File: config.mk
export PLATFORM = asap7
export DESIGN_NAME = sap_alu
export DESIGN_NICKNAME = d
export VERILOG_FILES = /design/src/rtl/sap_alu.sv
export SDC_FILE = /design/constraint.sdc
export NUM_CORES = 1
export LEC_CHECK = 0
export BUFFER_PORTS_ARGS = -buffer_cell BUFx2_ASAP7_75t_R
export CORE_ASPECT_RATIO = 1.4
export CORE_MARGIN = 1
export CORE_UTILIZATION = 60
export CORNER = BC
export CTS_CLUSTER_DIAMETER = 30
export DETAILED_ROUTE_END_ITERATION = 7
export PLACE_DENSITY = 0.82
export SETUP_SLACK_MARGIN = 2.0
export SYNTH_ARGS = -nofsm -noshare
export SYNTH_HDL_FRONTEND = slang
export SYNTH_SLANG_ARGS = --single-unit
File: constraint.sdc
# times in ps, capacitances in fF
create_clock -name clk -period 860 [get_ports clk]
set_input_delay 43 -clock clk [delete_from_list [all_inputs] [get_ports clk]]
set_output_delay 43 -clock clk [all_outputs]
set_load 2 [all_outputs]
File: src/rtl/sap_alu.sv
`default_nettype none
// ============================================================================
// Module   : sap_alu
// Purpose  : Registered 16-bit arithmetic/logic unit for the SAP datapath.
//            The unit computes a 17-bit result from two 16-bit operands and a
//            4-bit opcode. res[16] carries the carry, borrow or shift-out bit.
//            The result and two flags are captured on the rising clock edge:
//            one cycle of latency and one operation per cycle.
//
// Ports    : clk   in   1   rising-edge clock
//            rst   in   1   synchronous active-high reset
//            a     in  16   operand A
//            b     in  16   operand B (single-operand ops ignore it)
//            op    in   4   opcode
//            res   out 17   registered result, res[16] = carry/borrow/shift-out
//            flag  out  2   registered flags, [1] = carry (res[16]),
//                           [0] = zero (res[15:0] == 0)
//
// Config   : ALU_EXT_OPS_EN  when defined, opcodes 8-15 (INC, DEC, PASSA,
//                            PASSB, ASR, NAND, NOR, XNOR) are implemented.
//                            When undefined, those opcodes produce a zero
//                            result, so the flags read 2'b01.
//
// Revision : 1.0  initial release
// ============================================================================
module sap_alu (
    input  logic        clk,
    input  logic        rst,
    input  logic [15:0] a,
    input  logic [15:0] b,
    input  logic [3:0]  op,
    output logic [16:0] res,
    output logic [1:0]  flag
);

    // ------------------------------------------------------------------------
    // Opcode map
    // ------------------------------------------------------------------------
    localparam logic [3:0] c_OP_ADD   = 4'd0;
    localparam logic [3:0] c_OP_SUB   = 4'd1;
    localparam logic [3:0] c_OP_AND   = 4'd2;
    localparam logic [3:0] c_OP_OR    = 4'd3;
    localparam logic [3:0] c_OP_XOR   = 4'd4;
    localparam logic [3:0] c_OP_NOT   = 4'd5;
    localparam logic [3:0] c_OP_SHL   = 4'd6;
    localparam logic [3:0] c_OP_SHR   = 4'd7;
`ifdef ALU_EXT_OPS_EN
    localparam logic [3:0] c_OP_INC   = 4'd8;
    localparam logic [3:0] c_OP_DEC   = 4'd9;
    localparam logic [3:0] c_OP_PASSA = 4'd10;
    localparam logic [3:0] c_OP_PASSB = 4'd11;
    localparam logic [3:0] c_OP_ASR   = 4'd12;
    localparam logic [3:0] c_OP_NAND  = 4'd13;
    localparam logic [3:0] c_OP_NOR   = 4'd14;
    localparam logic [3:0] c_OP_XNOR  = 4'd15;
`endif

    // ------------------------------------------------------------------------
    // Zero-extended operands. All arithmetic is done at 17 bits. For
    // subtraction and decrement, the wrap-around into bit 16 is exactly the
    // unsigned borrow.
    // ------------------------------------------------------------------------
    logic [16:0] w_a_ext;
    logic [16:0] w_b_ext;

    assign w_a_ext = {1'b0, a};
    assign w_b_ext = {1'b0, b};

    // ------------------------------------------------------------------------
    // Result selection
    // ------------------------------------------------------------------------
    logic [16:0] w_res;

    always_comb begin
        w_res = 17'h0_0000;
        case (op)
            c_OP_ADD:   w_res = w_a_ext + w_b_ext;
            c_OP_SUB:   w_res = w_a_ext - w_b_ext;
            c_OP_AND:   w_res = {1'b0, a & b};
            c_OP_OR:    w_res = {1'b0, a | b};
            c_OP_XOR:   w_res = {1'b0, a ^ b};
            c_OP_NOT:   w_res = {1'b0, ~a};
            c_OP_SHL:   w_res = {a, 1'b0};
            c_OP_SHR:   w_res = {a[0], 1'b0, a[15:1]};
`ifdef ALU_EXT_OPS_EN
            c_OP_INC:   w_res = w_a_ext + 17'd1;
            c_OP_DEC:   w_res = w_a_ext - 17'd1;
            c_OP_PASSA: w_res = w_a_ext;
            c_OP_PASSB: w_res = w_b_ext;
            c_OP_ASR:   w_res = {a[0], a[15], a[15:1]};
            c_OP_NAND:  w_res = {1'b0, ~(a & b)};
            c_OP_NOR:   w_res = {1'b0, ~(a | b)};
            c_OP_XNOR:  w_res = {1'b0, ~(a ^ b)};
`endif
            // The upper half of the opcode space is unimplemented in the base
            // build and yields a zero result.
            default:    w_res = 17'h0_0000;
        endcase
    end

    // ------------------------------------------------------------------------
    // Flags are derived only from the result of this cycle. The flags are not
    // sticky, and there is no carry-in.
    // ------------------------------------------------------------------------
    logic [1:0] w_flag;

    assign w_flag = {w_res[16], (w_res[15:0] == 16'h0000)};

    // ------------------------------------------------------------------------
    // Output register stage. During reset the zero flag is forced low even
    // though the result is zero.
    // ------------------------------------------------------------------------
    logic [16:0] r_res;
    logic [1:0]  r_flag;

    always_ff @(posedge clk) begin
        if (rst) begin
            r_res  <= 17'h0_0000;
            r_flag <= 2'b00;
        end else begin
            r_res  <= w_res;
            r_flag <= w_flag;
        end
    end

    assign res  = r_res;
    assign flag = r_flag;

endmodule
`default_nettype wire

# Word-level counts from Yosys, hierarchy flattened
# Index checks and enable logic that the tools add are counted.
# word_totals
word_cells,18
regBits,19
mem_bits_ro,0
in_bits,38
out_inout_bits,19
latchBits,0
ram_bits,0
memories,0
# classes
div,0
magnitude_cmp,0
n_reduce_logical,2
mux,1
mul,0
eq_ne,7
addsub,2
n_shift,0
n_bitwise,4
# op_table
op,count
17-bit case mux with 8 select lines,1
16-bit by 16-bit adder with 17-bit output,1
16-bit by 16-bit subtractor with 17-bit output,1
16-bit AND,1
"4-bit by 3-bit equality test with 1-bit output, second input constant",4
16-bit logical NOT,1
16-bit inverter,1
16-bit OR,1
16-bit XOR,1
"4-bit by 2-bit equality test with 1-bit output, second input constant",2
"4-bit by 1-bit equality test with 1-bit output, second input constant",1
4-bit logical NOT,1

# Longest topological paths before layout
# Gate-level depths: netlist (run 1).
# logic_depth
ltp_word,3
mapped_depth,24
depth_no_buf,22

# Worst setup path after synthesis (run 1)
# Ideal clock, no wire load.
# synth_timing
kind,input port to flip-flop
startpoint,in op[3]
endpoint,reg r_flag[0] (netlist: flag[0])
required_ps,844.8
path_buffers,2
slack_ps,271.3
cell_stages,24
setup_ps,15.2
arrival_ps,573.5
path_cell_list,OR2x2 > BUFx2 > OR3x1 > BUFx2 > AND2x2 > XNOR2x2 > FAx1 > INVx1 > FAx1 > AO21x1 > OA22x2 > AO221x1 > AND4x1 > OA211x2 > OA211x2 > OR3x1 > AOI22x1 > FAx1 > AO32x1 > AOI221x1 > AND5x1 > AND4x1 > AND4x1 > AND3x2
# synth_between
elab_chain_len,3
word_cells_on_any_way,10
classes_between,eq/ne (7); mux (1); reduce/logical (2)
# synth_rtl
element,line,text
from (decl),31,"input logic [3:0] op,"
"4-bit by 3-bit equality test with 1-bit output, or another cell as far along",76,case (op)
17-bit case mux with 8 select lines *,76,
16-bit logical NOT *,107,"assign w_flag = {w_res[16], (w_res[15:0] == 16'h0000)};"
to (signal assigned),122,r_flag <= w_flag;
to (decl),114,logic [1:0] r_flag;
# Every way passes the cells marked *; elsewhere a longest branch is shown, timed or not.
# A chain may end at the register's enable or synchronous reset.

# Worst setup path after layout (run 1)
# layout_timing
startpoint,in op[0]
endpoint,reg r_flag[0] (netlist: flag[0])
# The elaborated chain is that of the path after synthesis.

==> flow_summary.ini, run 1 <==
[routing]
avgRoutedWirePerCell_um = 2.031
antenna_left = 0
vias_per_cell = 7.993
drtIter0Drc = 162
dr.pass1.iters = 4
drt_wl_total_um = 1123
vias = 4420
drc = 0

[power]
p_leak_nw = 34.33
ir_drop_v = 0.0007238
powerDensity_nw_per_um2 = 2615
p_clk_share_pct = 12.1
p_seq_share_pct = 25.0
pwr-share-comb_pct = 62.9
internal-power_mw = 0.08461
swShare_pct = 40.15
p_switching_mw = 0.05678

[sta]
drv_slew = 0
slew-limit-headroom_pct = 70.40
tns_ps = 0
timing.final.hold_violations = 0
grt_setup_unrepaired = false
setup_viol = 0
finalCriticalPeriod_ps = 642.8
finalCritPeriodShare_pct = 74.74
setup_ws_ps = 217.2
tightest_slew_ps = 94.73
max_freq_mhz = 1556

[cts]
cts_buffer_depth = 2
hold_buffers = 0
htree_levels = 1
cts_tree = done
cts_setup_buffers = 0
cts_inserted_buffers = 3
root_buffer = BUFx4
clkTransAtPathRegs_ps = 14
clkSinkCount = 18
cts.repair.resized = 0

[critical_path]
cp_slowest_cell = OR3x1
cp.arrival_ps = 673
path_class = in -> reg
max_stage_delay_ps = 64
cp-end-kind = flip-flop
worstPathRequired_ps = 890
cp_cell_sequence = BUFx2 -> INVx1 -> OR3x1 -> AND2x2 -> XNOR2x2 -> FAx1 -> INVx1 -> FAx1 -> AO21x1 -> OA22x2 -> AO221x1 -> AND4x1 -> OA211x2 -> OA211x2 -> OR3x1 -> AOI22x1 -> FAx1 -> AO32x1 -> AOI221x1 -> AND5x1 -> AND4x1 -> AND4x1 -> AND3x2
path_max_fanout = 21
crit_start = op[0]
startpoint_type = input port

[logic_synthesis]
avgSynthCellArea_um2 = 0.1109
yosys_most_used_dff = DFFHQNx1
synthesis.nets = 499
yosysUniqueCellTypes = 44
syn-cell-area_um2 = 50.81
yosysWarnings = 1
yosysSeqAreaShare_pct = 10.33
ys_ff_latch = 18
async_reset_ff_share_pct = 0
synth_cells = 458

[worst_hold_path]
min_path_type = in -> reg
hp-start = op[3]

[place]
port_buffers = 56
gp_congestion = 0.5656
pre_cts_ws_ps = 178.9
hpwl_um = 894.9

[final_layout]
fin_util_pct = 64.84
n_antenna_cell = 0
drive_above_1_share_pct = 32.14
fin_nets = 516
area_growth_pct = 6.428

[global_route]
grt_pass1_wl_um = 1803
grt_overflow = 0
grt_start_max_net_pins = 22
track_usage_pct = 10.61
grt_pass1_vias = 4026

[floorplanning]
fp.dieH_um = 12.89
fp-row-count = 40
dieArea_um2 = 126.0
io_pins = 57
start_util_pct = 60.93
core_um2 = 83.40
die_w_um = 9.777

[outcome]
outcome = finished, final reports clean

[flow_run]
maxCapViolCount = 0
==> registers in the layout, indices dropped and copies added, names as in the netlist <==
register / count
flag: 1
res: 17
==> synth_stat cells, types with 9 or more instances <==
master    instances  area share (%)
INVx1            49             4.2
BUFx2            37             5.3
AO21x1           34             5.9
NOR2x1           32             5.5
OR3x1            29             5.0
XNOR2x2          25             7.9
AND3x1           23             4.0
DFFHQNx1         18              10
AOI21x1          17             3.9
AND2x2           16             2.8
AO221x1          16             4.6
AO32x1           16             3.7
AND4x1           15             3.0
NAND2x1          14             2.4
OAI21x1          11             2.5
OA21x2            9             1.8
OR2x2             9             1.5
==> critical path: cells and delay by family <==
family / cells / cell delay, ps
compound gates: 8 / 165
buf+inv: 3 / 109
xor+xnor: 1 / 21
fa+ha+maj: 3 / 94
simple gates: 8 / 232
==> power by group through the flow <==
stage	Clock (mW)	Combinational [mW]	Sequential, mW
final	0.0171	0.0889	0.0354
after global routing	0.0181	0.0922	0.0355
after CTS	0.0172	0.0885	0.0354
after detailed placement	0	0.0884	0.0364
after global placement	0	0.0875	0.0364
after floorplan	0	0.0777	0.0364
==> stage by stage <==
stage	area, um2	std cells	hold slack [ps]	total power, mW
final	54.08	553	34.57	0.1414
after global routing	54.08	553	34.93	0.1457
after CTS	54.08	553	33.79	0.1412
after detailed placement	53.77	550	74.61	0.1249
after global placement	53.77	550	74.08	0.1239
after floorplan	50.81	458	52.79	0.1141
==> placed cells by master, fill, tap and decap left out, types with 2 or more instances in the layout <==
cell type and count:
AOI221x1 3, NOR3x1 5, BUFx4 3, AO221x1 16
OR2x2 9, BUFx2 56, AND5x1 8, AOI21x1 17
AOI211x1 6, AO22x1 2, OR3x1 29, XNOR2x1 4
NAND3x1 3, OR4x1 5, FAx1 3, OR5x1 5
DFFHQNx1 18, AOI22x1 3, OA21x2 9, AND4x1 15
OA33x2 4, OA211x2 8, AO211x2 2, NAND2x1 14
NOR2x1 32, AND3x1 23, XOR2x2 6, AND2x2 16
AO32x1 16, OAI21x1 11, INVx1 49, AO21x1 34
AO222x2 4, OA31x2 3, XNOR2x2 25
==> cell families after synthesis <==
kind of cell	after synthesis	share of synthesized area [%]
compound gates	141	34.49
simple gates	167	31.54
buf+inv	93	11.02
fa+ha+maj	4	1.463
xor+xnor	35	11.16
flops	18	10.33
==> routing by layer <==
layer / wire length [um] / track usage (%) / vias up
M1: - / - / 1709
M2: 370 / 22.33 / 2337
M3: 588 / 24.02 / 338
M4: 133 / 2.125 / 36
M5: 30 / 2.370 / 0
M6: 0 / 0 / 0
M7: 0 / 0 / -
==> cell type report <==
| type | count | area [um2] |
|---|---|---|
| repair buffers | 56 | 4.082 |
| well taps | 80 | 2.333 |
| multi-input cells | 347 | 39.96 |
| inverters | 49 | 2.143 |
| clock buffers | 3 | 0.3062 |
| fillers | 502 | 29.32 |
| flip-flops and latches | 18 | 5.249 |
==> final timing paths <==
| check | endpoint | cells after the start |
|---|---|---|
| worst max-delay path | flag[0] | 23 |
| worst min-delay path | res[16] | 3 |
No activity file was read; power rests on OpenSTA's default activity.
==> inputs of run 2 (changes only) <==
--- a/config.mk
+++ b/config.mk
@@ -8,11 +8,11 @@
 export BUFFER_PORTS_ARGS = -buffer_cell BUFx2_ASAP7_75t_R
 export CORE_ASPECT_RATIO = 1.4
 export CORE_MARGIN = 1
-export CORE_UTILIZATION = 60
+export CORE_UTILIZATION = 59
 export CORNER = BC
 export CTS_CLUSTER_DIAMETER = 30
 export DETAILED_ROUTE_END_ITERATION = 7
-export PLACE_DENSITY = 0.82
+export PLACE_DENSITY = 0.81
 export SETUP_SLACK_MARGIN = 2.0
 export SYNTH_ARGS = -nofsm -noshare
 export SYNTH_HDL_FRONTEND = slang
==> constraint.sdc (replaced) <==
# times in ps, capacitances in fF
create_clock -name clk -period 610 [get_ports clk]
set_input_delay 30.5 -clock clk [delete_from_list [all_inputs] [get_ports clk]]
set_output_delay 30.5 -clock clk [all_outputs]
set_load 2 [all_outputs]
==> flow_summary.ini, run 2 (synthesized netlist as in run 1, its figures left out) <==
[outcome]
outcome = finished, final reports clean

[sta]
drv_slew = 0
tns_ps = 0
timing.final.hold_violations = 0
finalCriticalPeriod_ps = 527.0
finalCritPeriodShare_pct = 86.39
max_freq_mhz = 1898
slew-limit-headroom_pct = 68.92
tightest_slew_ps = 99.45
setup_viol = 0
grt_setup_unrepaired = false

[critical_path]
startpoint_type = input port
cp.arrival_ps = 558
cp-end-kind = flip-flop
cp_cell_sequence = BUFx2 -> OR2x2 -> OR3x1 -> AND2x2 -> XNOR2x2 -> FAx1 -> INVx1 -> FAx1 -> AO21x1 -> OA22x2 -> AO221x1 -> AND4x1 -> OA211x2 -> OA211x2 -> OR3x1 -> AOI22x1 -> FAx1 -> AO32x1 -> AOI221x1 -> AND5x1 -> AND4x1 -> AND4x1 -> AND3x2
max_stage_delay_ps = 34
cp_slowest_cell = FAx1
path_class = in -> reg
path_max_fanout = 8
worstPathRequired_ps = 641

[cts]
cts_inserted_buffers = 3
cts_tree = done
cts.repair.resized = 0
cts_buffer_depth = 2
htree_levels = 1
clkTransAtPathRegs_ps = 15
hold_buffers = 0
root_buffer = BUFx4
cts_setup_buffers = 0
clkSinkCount = 18

[routing]
drc = 0
drt_wl_total_um = 1151
dr.pass1.iters = 4
drtIter0Drc = 117
avgRoutedWirePerCell_um = 2.066
antenna_left = 0
vias = 4489
vias_per_cell = 8.059

[global_route]
track_usage_pct = 10.80
grt_start_max_net_pins = 21
grt_overflow = 0
grt_pass1_vias = 3995
grt_pass1_wl_um = 1841

[floorplanning]
dieArea_um2 = 127.8
die_w_um = 9.843
fp.dieH_um = 12.98
io_pins = 57
core_um2 = 83.98
fp-row-count = 40
start_util_pct = 60.50

[final_layout]
drive_above_1_share_pct = 32.70
largest_reg_flops = 17
layout_common_cells = BUFx2, INVx1, AO21x1
n_antenna_cell = 0
final_common_cell = BUFx2
area_growth_pct = 7.174
final_cells = 557
fin_nets = 519

[power]
powerDensity_nw_per_um2 = 3760
p_leak_nw = 34.68
ir_drop_v = 0.001013
p_total_mw = 0.2047

[place]
placed_cells = 553
hpwl_um = 906.7
port_buffers = 56
gp_congestion = 0.5681

[worst_hold_path]
min_path_type = in -> reg
hold_end = res[13]
hp-start = rst
min_path_cells = 2

[flow_run]
maxCapViolCount = 0
## run 2: worst max path at each step
stage	startpoint	endpoint	depth (start not counted)
after CTS	op[2]	flag[0]	23
final	op[2]	flag[0]	23
after floorplan	op[3]	flag[0]	24
after global placement	op[2]	flag[0]	23
after global routing	op[2]	flag[0]	23
after detailed placement	op[2]	flag[0]	23
## run 2: metal layers
metal	wire [um]	GRT usage [%]	share of wire [%]
M4	136	1.515	12
M7	0	0	0
M6	0	0	0
M2	365	23.37	32
M3	612	24.44	53
M5	36	2.552	3.1
## run 2: worst max-delay path, delay by kind of cell
| family | cells | cell delay (ps) |
|---|---|---|
| adder cells (fa/ha/maj) | 3 | 94 |
| AND/OR/NAND/NOR | 9 | 209 |
| AO/OA/AOI/OAI | 8 | 165 |
| XOR/XNOR | 1 | 20 |
| buffers and inverters | 2 | 35 |
## run 2: metrics by stage
step / area [um2] / utilization (%) / setup slack, ps / hold slack (ps)
6_report: 54.46 / 64.84 / 82.99 / 20.99
4_1_cts: 54.46 / 64.84 / 84.44 / 20.38
3_3_place_gp: 54.03 / 64.34 / 49.32 / 61.07
3_5_place_dp: 54.03 / 64.34 / 38.56 / 61.61
5_1_grt: 54.46 / 64.84 / 66.27 / 22.08
2_1_floorplan: 50.81 / - / 33.81 / 40.29
## run 2: power by group
group          internal (mW)  switching (mW)
registers             0.0490        0.000813
clock network         0.0157          0.0132
logic                 0.0588          0.0671
## run 2: layout make-up
class                   instances  area (um2)
multi-input cells             347       39.96
fillers                       489       29.52
flip-flops and latches         18       5.249
repair buffers                 59       4.345
well taps                      80       2.333
inverters                      49       2.143
clock buffers                   4      0.4228
==> inputs of run 3 (changes only) <==
--- a/config.mk
+++ b/config.mk
@@ -13,6 +13,7 @@
 export CTS_CLUSTER_DIAMETER = 30
 export DETAILED_ROUTE_END_ITERATION = 7
 export PLACE_DENSITY = 0.81
+export REMOVE_ABC_BUFFERS = 1
 export SETUP_SLACK_MARGIN = 2.0
 export SYNTH_ARGS = -nofsm -noshare
 export SYNTH_HDL_FRONTEND = slang
==> flow_summary.ini, run 3 (synthesized netlist as in run 1, its figures left out) <==
[outcome]
outcome = finished, final reports clean

[final_layout]
drive_above_1_share_pct = 32.56
largest_reg_flops = 17
layout_common_cells = BUFx2, INVx1, AO21x1
fin_nets = 519
final_common_cell = BUFx2
n_antenna_cell = 0
area_growth_pct = 6.945

[cts]
clkTransAtPathRegs_ps = 14
cts_buffer_depth = 2
cts_inserted_buffers = 3
clkSinkCount = 18
cts.repair.resized = 0
hold_buffers = 0
htree_levels = 1
root_buffer = BUFx4
cts_tree = done
cts_setup_buffers = 0

[sta]
timing.final.hold_violations = 0
finalCritPeriodShare_pct = 86.55
setup_viol = 0
grt_setup_unrepaired = false
tns_ps = 0
finalCriticalPeriod_ps = 527.9
slew-limit-headroom_pct = 70.18
max_freq_mhz = 1894
drv_slew = 0
tightest_slew_ps = 95.43
hold_slack_ps = 21.32

[critical_path]
crit_cells = 23
cp-end-kind = flip-flop
crit_family = simple AND/OR/NAND/NOR gates
cp_cell_sequence = BUFx2 -> OR2x2 -> OR3x1 -> AND2x2 -> XNOR2x2 -> FAx1 -> INVx1 -> FAx1 -> AO21x1 -> OA22x2 -> AO221x1 -> AND4x1 -> OA211x2 -> OA211x2 -> OR3x1 -> AOI22x1 -> FAx1 -> AO32x1 -> AOI221x1 -> AND5x1 -> AND4x1 -> AND4x1 -> AND3x2
max_stage_delay_ps = 33
startpoint_type = input port
worstPathRequired_ps = 640
path_max_fanout = 8
crit_buf_inv = 2
path_class = in -> reg
cp_slowest_cell = FAx1
cp.arrival_ps = 558

[floorplanning]
io_pins = 57
fp-row-count = 40
core_um2 = 83.98
die_w_um = 9.843
fp.dieH_um = 12.98
start_util_pct = 60.50
dieArea_um2 = 127.8

[routing]
avgRoutedWirePerCell_um = 2.072
dr_wl_m4_um = 151
m3_length_um = 589
drc = 0
vias_per_cell = 7.984
drt_wl_total_um = 1152
m2_length_um = 368
vias = 4439
antenna_left = 0
drtIter0Drc = 145
dr.pass1.iters = 4

[power]
ir_drop_v = 0.0009094
powerDensity_nw_per_um2 = 3677
p_leak_nw = 34.60

[global_route]
grt_pass1_vias = 4043
grt_overflow = 0
grt_start_max_net_pins = 21
track_usage_pct = 10.94
grt_pass1_wl_um = 1866

[place]
hpwl_um = 907.9
port_buffers = 56
gp_congestion = 0.5663

[flow_run]
maxCapViolCount = 0

[worst_hold_path]
min_path_cells = 2
min_path_type = in -> reg
[run 3: metal layers]
layer	part of all wire [%]	track usage [%]	vias up
M7	0	0	-
M6	0	0	0
M5	3.7	3.016	0
M4	13	2.240	53
M3	51	24.02	378
M2	32	23.50	2291
M1	-	-	1717
[run 3: stage by stage]
step | instance area (um2) | worst slack (ps) | std cells | power (mW) | util [%]
6_report | 54.34 | 82.06 | 556 | 0.1998 | 64.70
2_1_floorplan | 47.36 | 35.43 | 414 | 0.1461 | -
4_1_cts | 54.34 | 86.10 | 556 | 0.1992 | 64.70
3_5_place_dp | 54.03 | 41.26 | 553 | 0.1766 | 64.34
3_3_place_gp | 54.03 | 47.05 | 553 | 0.1753 | 64.34
5_1_grt | 54.34 | 66.67 | 556 | 0.2060 | 64.70
[run 3: final timing paths]
kind,from,end
worst max-delay path,op[2],flag[0]
worst min-delay path,rst,res[13]
[run 3: power by group]
part | internal [mW] | switching [mW] | total, mW
Clock | 0.0118 | 0.0120 | 0.0238
Sequential | 0.0491 | 0.000809 | 0.0499
Combinational | 0.0588 | 0.0673 | 0.126
Total | 0.120 | 0.0801 | 0.200
[run 3: cell type report]
cell class / count / area [um2]
multi-input cells: 347 / 39.96
clock buffers: 3 / 0.3062
fillers: 491 / 29.64
flip-flops and latches: 18 / 5.249
inverters: 49 / 2.143
well taps: 80 / 2.333
repair buffers: 59 / 4.345
